`src/rtl/seq_multiplier_if.sv`:
```
`default_nettype none
// ============================================================================
//  Module      : seq_multiplier_if
//  Description : Handshake and operand bundle between the pico-MIPS decoder /
//                register file and the sequential multiplier.
//                  start  - decoder MULT control, held while the instruction
//                           is presented
//                  a, b   - signed Q1.(WIDTH-1) operands
//                  stall  - freeze PC and register-file write enable
//                  done   - one-cycle result-valid pulse
//                  result - registered saturated product
//  Revision    : 1.0 - initial release
// ============================================================================
interface seq_multiplier_if #(
  parameter int WIDTH = 8
);
  logic             start;
  logic [WIDTH-1:0] a;
  logic [WIDTH-1:0] b;
  logic             stall;
  logic             done;
  logic [WIDTH-1:0] result;

  // Datapath side (decoder / register file) drives the request.
  modport master (
    output start, a, b,
    input  stall, done, result
  );

  // Multiplier side.
  modport slave (
    input  start, a, b,
    output stall, done, result
  );
endinterface
`default_nettype wire

```
`src/rtl/seq_multiplier.sv`:
```
`default_nettype none
// ============================================================================
//  Module      : seq_multiplier
//  Description : Multi-cycle signed fixed-point (Q1.(WIDTH-1)) shift-and-add
//                multiplier. Magnitudes are multiplied one bit per cycle so
//                the critical path is a single adder; the sign is applied and
//                the product saturated when the result is loaded.
//  Ports       : clk     - system clock, rising edge
//                n_reset - asynchronous active-low reset
//                bus     - seq_multiplier_if.slave (start, a, b in;
//                          stall, done, result out)
//  Revision    : 1.0 - initial release
// ============================================================================
module seq_multiplier #(
  parameter int WIDTH = 8
) (
  input  wire logic        clk,
  input  wire logic        n_reset,
  seq_multiplier_if.slave  bus
);

  localparam int               c_cnt_w    = (WIDTH > 2) ? $clog2(WIDTH) : 1;
  localparam logic [c_cnt_w-1:0] c_cnt_one  = c_cnt_w'(1);
  localparam logic [c_cnt_w-1:0] c_cnt_last = c_cnt_w'(WIDTH - 1);
  localparam logic [WIDTH-1:0] c_one      = WIDTH'(1);
  localparam logic [WIDTH-1:0] c_max_pos  = {1'b0, {(WIDTH-1){1'b1}}};

  typedef enum logic [1:0] {
    S_IDLE = 2'd0,
    S_RUN  = 2'd1,
    S_DONE = 2'd2
  } state_t;

  state_t               r_state;
  logic [WIDTH-1:0]     r_ma;
  logic [WIDTH-1:0]     r_mb;
  logic [2*WIDTH-1:0]   r_acc;
  logic [c_cnt_w-1:0]   r_cnt;
  logic                 r_neg;
  logic [WIDTH-1:0]     r_result;

  logic [WIDTH-1:0]     w_abs_a;
  logic [WIDTH-1:0]     w_abs_b;
  logic [2*WIDTH-1:0]   w_pp;
  logic [2*WIDTH-1:0]   w_acc_next;
  logic [WIDTH-1:0]     w_mag;
  logic                 w_sat;
  logic [WIDTH-1:0]     w_res;

  // Magnitudes as unsigned WIDTH-bit values; the most negative operand maps
  // to 2^(WIDTH-1), which still fits.
  assign w_abs_a = bus.a[WIDTH-1] ? (~bus.a + c_one) : bus.a;
  assign w_abs_b = bus.b[WIDTH-1] ? (~bus.b + c_one) : bus.b;

  // One partial product per RUN cycle.
  assign w_pp       = {{WIDTH{1'b0}}, r_ma} << r_cnt;
  assign w_acc_next = r_acc + (r_mb[0] ? w_pp : '0);

  // Result is formed from the accumulator value being written on the final
  // RUN edge, so the last partial product is included.
  assign w_mag = w_acc_next[2*WIDTH-2:WIDTH-1];
  assign w_sat = !r_neg && (w_acc_next[2*WIDTH-1] || w_mag[WIDTH-1]);
  assign w_res = w_sat ? c_max_pos : (r_neg ? (~w_mag + c_one) : w_mag);

  always_ff @(posedge clk or negedge n_reset) begin
    if (!n_reset) begin
      r_state  <= S_IDLE;
      r_ma     <= '0;
      r_mb     <= '0;
      r_acc    <= '0;
      r_cnt    <= '0;
      r_neg    <= 1'b0;
      r_result <= '0;
    end else begin
      case (r_state)
        S_IDLE: begin
          if (bus.start) begin
            // Bit 0 of |b| equals b[0], so the first partial product is
            // folded into the capture edge. The remaining WIDTH-1 bits take
            // WIDTH-1 RUN edges, keeping the instruction at WIDTH+1 cycles
            // with a fixed latency.
            r_ma    <= w_abs_a;
            r_mb    <= w_abs_b >> 1;
            r_neg   <= bus.a[WIDTH-1] ^ bus.b[WIDTH-1];
            r_acc   <= bus.b[0] ? {{WIDTH{1'b0}}, w_abs_a} : '0;
            r_cnt   <= c_cnt_one;
            r_state <= S_RUN;
          end
        end
        S_RUN: begin
          r_acc <= w_acc_next;
          r_mb  <= r_mb >> 1;
          r_cnt <= r_cnt + c_cnt_one;
          if (r_cnt == c_cnt_last) begin
            r_result <= w_res;
            r_state  <= S_DONE;
          end
        end
        S_DONE: begin
          // start is still high for the same instruction; ignore it.
          r_state <= S_IDLE;
        end
        default: begin
          r_state <= S_IDLE;
        end
      endcase
    end
  end

  assign bus.stall  = ((r_state == S_IDLE) && bus.start) || (r_state == S_RUN);
  assign bus.done   = (r_state == S_DONE);
  assign bus.result = r_result;

endmodule
`default_nettype wire

```
`src/flat_wrapper.sv`:
```
// flat-port wrapper written by rule: the top's interface ports become plain ports
module seq_multiplier_flat 
#(
  parameter int WIDTH = 8
)
  (clk, n_reset, bus_start, bus_a, bus_b, bus_stall, bus_done, bus_result);
  seq_multiplier_if #(.WIDTH(WIDTH)) bus_i ();
  input  wire logic clk;
  input  wire logic n_reset;
  input wire logic [$bits(bus_i.start)-1:0] bus_start;
  input wire logic [$bits(bus_i.a)-1:0] bus_a;
  input wire logic [$bits(bus_i.b)-1:0] bus_b;
  output wire logic [$bits(bus_i.stall)-1:0] bus_stall;
  output wire logic [$bits(bus_i.done)-1:0] bus_done;
  output wire logic [$bits(bus_i.result)-1:0] bus_result;
  assign bus_i.start = bus_start;
  assign bus_i.a = bus_a;
  assign bus_i.b = bus_b;
  assign bus_stall = bus_i.stall;
  assign bus_done = bus_i.done;
  assign bus_result = bus_i.result;
  seq_multiplier #(.WIDTH(WIDTH)) u_core (.clk(clk), .n_reset(n_reset), .bus(bus_i));
endmodule
```
`config.mk`:
```
export PLATFORM = asap7
export DESIGN_NAME = seq_multiplier_flat
export DESIGN_NICKNAME = d
export VERILOG_FILES = /design/src/rtl/seq_multiplier_if.sv /design/src/rtl/seq_multiplier.sv /design/src/flat_wrapper.sv
export SDC_FILE = /design/constraint.sdc
export NUM_CORES = 1
export LEC_CHECK = 0
export BUFFER_PORTS_ARGS = -buffer_cell BUFx2_ASAP7_75t_R
export CAP_MARGIN = 20
export CORE_MARGIN = 3
export CORE_UTILIZATION = 50
export CORNER = TC
export CTS_BUF_LIST = BUFx16f_ASAP7_75t_R
export DETAILED_ROUTE_END_ITERATION = 6
export PLACE_DENSITY = 0.74
export SYNTH_ARGS = -nofsm -noshare
export SYNTH_HDL_FRONTEND = slang
export SYNTH_SLANG_ARGS = --single-unit
```
`constraint.sdc`:
```
# times in ps, capacitances in fF
create_clock -name clk -period 550 [get_ports clk]
set_input_delay 82.5 -clock clk [delete_from_list [all_inputs] [get_ports clk]]
set_output_delay 82.5 -clock clk [all_outputs]
set_load 1 [all_outputs]
```
== After elaboration in Yosys (flattened, before gate mapping) ==
Cells that the tools add are included.
Cells by class
  equal/unequal tests: 5
  reductions and logical operators: 11
  mux-type cells: 15
  bitwise gates (word level): 4
  add/sub/neg operators: 5
  shift operators: 1
Operator list (number)
  8-bit two-way mux: 6
  16-bit two-way mux: 2
  16-bit one-hot mux with 2 select lines: 1
  8-bit by 1-bit adder with 8-bit output, second input constant: 3
  8-bit NOT: 3
  16-bit adder: 1
  8-bit one-hot mux with 2 select lines: 1
  8-bit by 3-bit left shift with 16-bit output: 1
  2-bit AND reduction: 4
  3-bit one-hot mux with 2 select lines: 1
  2-bit two-way mux: 2
  2-bit one-hot mux with 2 select lines: 1
  3-bit by 1-bit adder with 3-bit output, second input constant: 1
  3-bit equality test, second input constant: 1
  3-bit two-way mux: 1
  2-bit by 1-bit equality test with 1-bit output, second input constant: 1
  2-bit equality test, second input constant: 1
  1-bit logical AND: 2
  2-bit zero test: 1
  1-bit logical OR: 2
  2-bit by 1-bit != test with 1-bit output, second input constant: 1
  2-bit != test, second input constant: 1
  2-bit nonzero test: 1
  1-bit zero test: 1
  1-bit bitwise XOR: 1
Storage, ports and cells
  input port bits: 19
  register bits after elaboration: 46

== Depth between registers and ports, before layout ==
  depth after elaboration: 7
  mapped depth: 13

== Least setup slack after synthesis ==
Ideal clock, no wire load.
  path type: flip-flop to flip-flop
  start point: reg u_core.r_cnt[0]
  end point: reg u_core.r_result[7], in the netlist u_core.bus.result[7]
  arrival: 478.7 ps
  setup slack: 50.7 ps
  stages on the path, launching flop included: 13
  cells stage by stage: DFFASRHQNx1 > BUFx8 > OA211x2 > BUFx2 > OAI21x1 > AND2x2 > XNOR2x2 > OR5x1 > AO21x1 > XOR2x2 > AND4x2 > AND5x1 > AO221x2
Between the ends
  cells in the longest elaborated chain, start to end: 7
Ends and longest elaborated chain
  from (decl): line seq_multiplier.sv:38  | logic [c_cnt_w-1:0] r_cnt;
  from (signal assigned): line seq_multiplier.sv:86  | r_cnt <= c_cnt_one;
  from (signal assigned): line seq_multiplier.sv:93  | r_cnt <= r_cnt + c_cnt_one;
  8-bit by 3-bit left shift with 16-bit output: line seq_multiplier.sv:56  | assign w_pp = {{WIDTH{1'b0}}, r_ma} << r_cnt;
  16-bit two-way mux: line seq_multiplier.sv:57  | assign w_acc_next = r_acc + (r_mb[0] ? w_pp : '0);
  16-bit adder: line seq_multiplier.sv:57
  8-bit NOT: line seq_multiplier.sv:63  | assign w_res = w_sat ? c_max_pos : (r_neg ? (~w_mag + c_one) : w_mag);
  8-bit by 1-bit adder with 8-bit output: line seq_multiplier.sv:63
  8-bit two-way mux (2 in a row): line seq_multiplier.sv:63
  to (signal assigned): line seq_multiplier.sv:95  | r_result <= w_res;
  to (decl): line seq_multiplier.sv:40  | logic [WIDTH-1:0] r_result;
Several ways; a longest one is shown, not always the timed one.
A chain may end at the register's enable or synchronous reset.

== Worst setup path after layout ==
  start point: reg u_core.r_cnt[1]
  end point: reg u_core.r_result[7], in the netlist u_core.bus.result[7]
The elaborated chain is that of the path after synthesis.

==> flow_metrics.tcl <==
set metrics [dict create \
    clock.fmax_mhz 1856 \
    cp-end-kind "flop" \
    fin_util_pct 58.07 \
    first_global_vias 4186 \
    cellPowerDensity_nw_per_um2 13200 \
    antenna_cells 0 \
    ir_worst_vdd_mv 6.690 \
    r2r_start "u_core.r_cnt[1]$_DFFE_PN0P_" \
    layout-drive-gt1-share_pct 35.06 \
    fillers 651 \
    reg2reg_slack_ps 11 \
    netlist-cell-type-count 49 \
    postSynthCellCount 472 \
    syn-cell-area_um2 62.05 \
    synthSimpleGateAreaFrac_pct 23.73 \
    hold_viol_final 0 \
    cap_violations 0 \
    cts_sinks 45 \
    fin_crit_sh_pct 97.94 \
    synthTopCellsByArea "DFFASRHQNx1, XNOR2x2, OA21x2" \
    cts_tree "built" \
    seq_area_frac_synth_pct 27.49 \
    wire_per_inst_um 2.174 \
    clk_latency_ps 42 \
    setup_viol 0 \
    wirelength_mm 1.346 \
    reg2reg_to "u_core.bus.result[7]$_DFFE_PN0P_" \
    area_growth_pct 11.89 \
    grt_overflow 0 \
    via_count 4779 \
    wl_m4_um 175 \
    cp-start-kind "flop" \
    worst_slew_pin_slew_ps 200.9 \
    place.port_buffers 28 \
    multi_input_area_um2 40.85 \
    ys_async_sr_fraction_pct 100.0 \
    cp_data_arrival_time_ps 562 \
    synth_top_cell_by_area "DFFASRHQNx1" \
    setup_tns_ps 0 \
    syn_area_per_cell_um2 0.1315 \
    status "completed" \
    clk_pin_slew_ps 13 \
    hp-class "reg -> reg" \
    seqCellArea_um2 17.06 \
    worst-path-max-fanout 29 \
    die-area_um2 293.8 \
    synthAdderAreaFrac_pct 1.269 \
    drc_errors 0 \
    drtIter0Drc 123 \
    wl_m2_um 471 \
    initial_core_util_pct 51.90 \
    grt_max_degree 46 \
    r2r_cells 12 \
    crit_type "reg -> reg" \
    synth_xor_area_share_pct 8.811 \
    leakagePower_uw 0.05094 \
    cp.required_ps 574 \
    m3WireLength_um 677 \
    synth_comb_area_leader "compound AO/OA/AOI/OAI gates" \
    root_buffer "BUFx16f" \
    synth_compound_area_share_pct 32.03 \
    htreeDepth 2 \
    hold_buffers 0 \
    grt_pass1_wl_mm 2.130 \
    min_path_cells 1 \
    cts_resized 0 \
    setup_ws_ps 11.34 \
    cts.path.max_buffers 2 \
    hpwl_mm 1.069 \
    place_congestion 0.5638 \
    min_period_ps 538.7 \
    drtAntennaViolNets 0 \
    cts_buffers 5 \
    ys_ff_latch 45 \
    num_io_pins 29 \
    rsz0062_at_grt "no" \
    die_h_um 17.14 \
    hold_end "u_core.bus.result[0]$_DFFE_PN0P_" \
    synth_top_area_share_pct 27.49 \
    rows 40 \
    fin_skew_ps 2.697 \
    grt_usage_pct 5.367 \
    hp-start "u_core.bus.result[0]$_DFFE_PN0P_" \
    maxSlewHeadroom_pct 37.20 \
    synth-main-ff-cell "DFFASRHQNx1" \
    final_nets 557 \
    die_w_um 17.14 \
    synth_warnings 1 \
    first_pass_iters 4 \
    drv_slew 0 \
    cts_setup_buffers 0 \
    vias_per_cell 7.721 \
    preCtsSetupSlack_ps 22.79 \
    core_area_um2 119.6 \
]
==> area by class of cell <==
cell class                      instances  share of cell area (%)
Tie cell                               45                   2.835
Sequential cell                        45                   24.57
Clock inverter                          3                  0.8400
Timing Repair Buffer                   35                   4.074
Inverter                               47                   3.171
Tap cell                               80                   3.360
Clock buffer                            5                   2.310
Multi-Input combinational cell        359                   58.84
==> sequential cells by signal, summed over array words and instances (netlist names) <==
register,flops
u_core.r_mb,7
u_core.r_acc,16
u_core.bus.result,8
u_core.r_neg,1
u_core.r_ma,8
u_core.r_cnt,3
u_core.r_state,2
==> power by group <==
| group | internal, uW | total [uW] | switching [uW] |
|---|---|---|---|
| Clock | 67.5 | 114 | 46.2 |
| Combinational | 287 | 611 | 324 |
| Sequential | 150 | 192 | 41.5 |
==> critical path: stages, from the launching register on <==
cell         delay [ps]
DFFASRHQNx1          59
BUFx6f               32
AND2x2               30
AO211x2              28
AO32x1               35
OR4x1                50
AO21x1               27
OR5x1                59
AO21x1               32
XOR2x2               43
AND4x2               49
AND5x1               43
AO221x2              23
==> Yosys cell counts, types with 2 or more instances <==
master       count
AOI221x1         3
AO221x1          8
INVx1           43
AND5x1           3
OA31x2           2
OA21x2          35
OR3x1           27
NAND2x1         36
AO21x1          33
NAND3x1          3
AOI21x1         11
AO211x2          5
AO32x1          11
OR2x4            3
BUFx2           10
AOI211x1         4
OA211x2         17
BUFx6f           3
OR5x1            3
OAI22x1         11
INVx2            3
MAJx2            6
BUFx3            5
DFFASRHQNx1     45
AND3x1          17
OR4x1            4
NOR3x1           5
AOI22x1          5
XOR2x2           9
AO31x2           2
AND2x2          20
NOR2x1          16
XNOR2x2         24
AND4x1           3
OR2x2           12
OAI21x1         12
==> per-layer routing <==
layer | vias up | GRT usage, % | part of all wire (%)
M1 | 1786 | - | -
M4 | 27 | 1.706 | 13
M3 | 310 | 10.88 | 50
M2 | 2656 | 12.30 | 35
M7 | - | 0 | 0
M6 | 0 | 0 | 0
M5 | 0 | 0.9779 | 1.6
==> cell families (layout without fill, tap and decap cells) <==
kind of cell    count (synthesis)  in the layout
compound gates                163            163
simple gates                  156            156
buf+inv                        67             90
flops                          45             45
xor+xnor                       34             34
fa+ha+maj                       6              6
other cells                     1             45
==> worst max-delay path by stage <==
| stage | startpoint | to | slack [ps] | depth (start not counted) |
|---|---|---|---|---|
| 3_3_place_gp | u_core.r_cnt[1]$_DFFE_PN0P_ | u_core.bus.result[7]$_DFFE_PN0P_ | 30 | 12 |
| 3_5_place_dp | u_core.r_cnt[1]$_DFFE_PN0P_ | u_core.bus.result[7]$_DFFE_PN0P_ | 23 | 12 |
| 5_1_grt | u_core.r_cnt[1]$_DFFE_PN0P_ | u_core.bus.result[7]$_DFFE_PN0P_ | 3 | 12 |
| 4_1_cts | u_core.r_cnt[1]$_DFFE_PN0P_ | u_core.bus.result[7]$_DFFE_PN0P_ | 20 | 12 |
| 6_report | u_core.r_cnt[1]$_DFFE_PN0P_ | u_core.bus.result[7]$_DFFE_PN0P_ | 11 | 12 |
| 2_1_floorplan | u_core.r_cnt[0]$_DFFE_PN0P_ | u_core.bus.result[7]$_DFFE_PN0P_ | 51 | 12 |
==> through the flow <==
stage	instances	total power (uW)	hold WS [ps]	instance area, um^2
after floorplan	516	730.4	55.18	63.98
after global placement	611	793.7	56.69	67.24
after detailed placement	611	798.3	56.98	67.24
after CTS	619	914.6	56.60	69.43
after global routing	619	949.0	58.77	69.43
final	619	916.5	56.61	69.43
==> placed cells by master, fill, tap and decap left out, types with 2 or more instances in the layout <==
| cell type | count |
|---|---|
| AND2x2 | 20 |
| AND3x1 | 17 |
| AND4x1 | 3 |
| AND5x1 | 3 |
| AO211x2 | 5 |
| AO21x1 | 33 |
| AO221x1 | 8 |
| AO31x2 | 2 |
| AO32x1 | 11 |
| AOI211x1 | 4 |
| AOI21x1 | 11 |
| AOI221x1 | 3 |
| AOI22x1 | 5 |
| BUFx16f | 5 |
| BUFx2 | 28 |
| BUFx3 | 4 |
| BUFx6f | 3 |
| DFFASRHQNx1 | 45 |
| INVx1 | 43 |
| INVx2 | 3 |
| INVx6 | 2 |
| MAJx2 | 6 |
| NAND2x1 | 36 |
| NAND3x1 | 3 |
| NOR2x1 | 16 |
| NOR3x1 | 5 |
| OA211x2 | 17 |
| OA21x2 | 35 |
| OA31x2 | 2 |
| OAI21x1 | 12 |
| OAI22x1 | 11 |
| OR2x2 | 12 |
| OR2x4 | 3 |
| OR3x1 | 27 |
| OR4x1 | 4 |
| OR5x1 | 3 |
| TIEHIx1 | 45 |
| XNOR2x2 | 24 |
| XOR2x2 | 9 |
(Power assumes the default switching activity.)
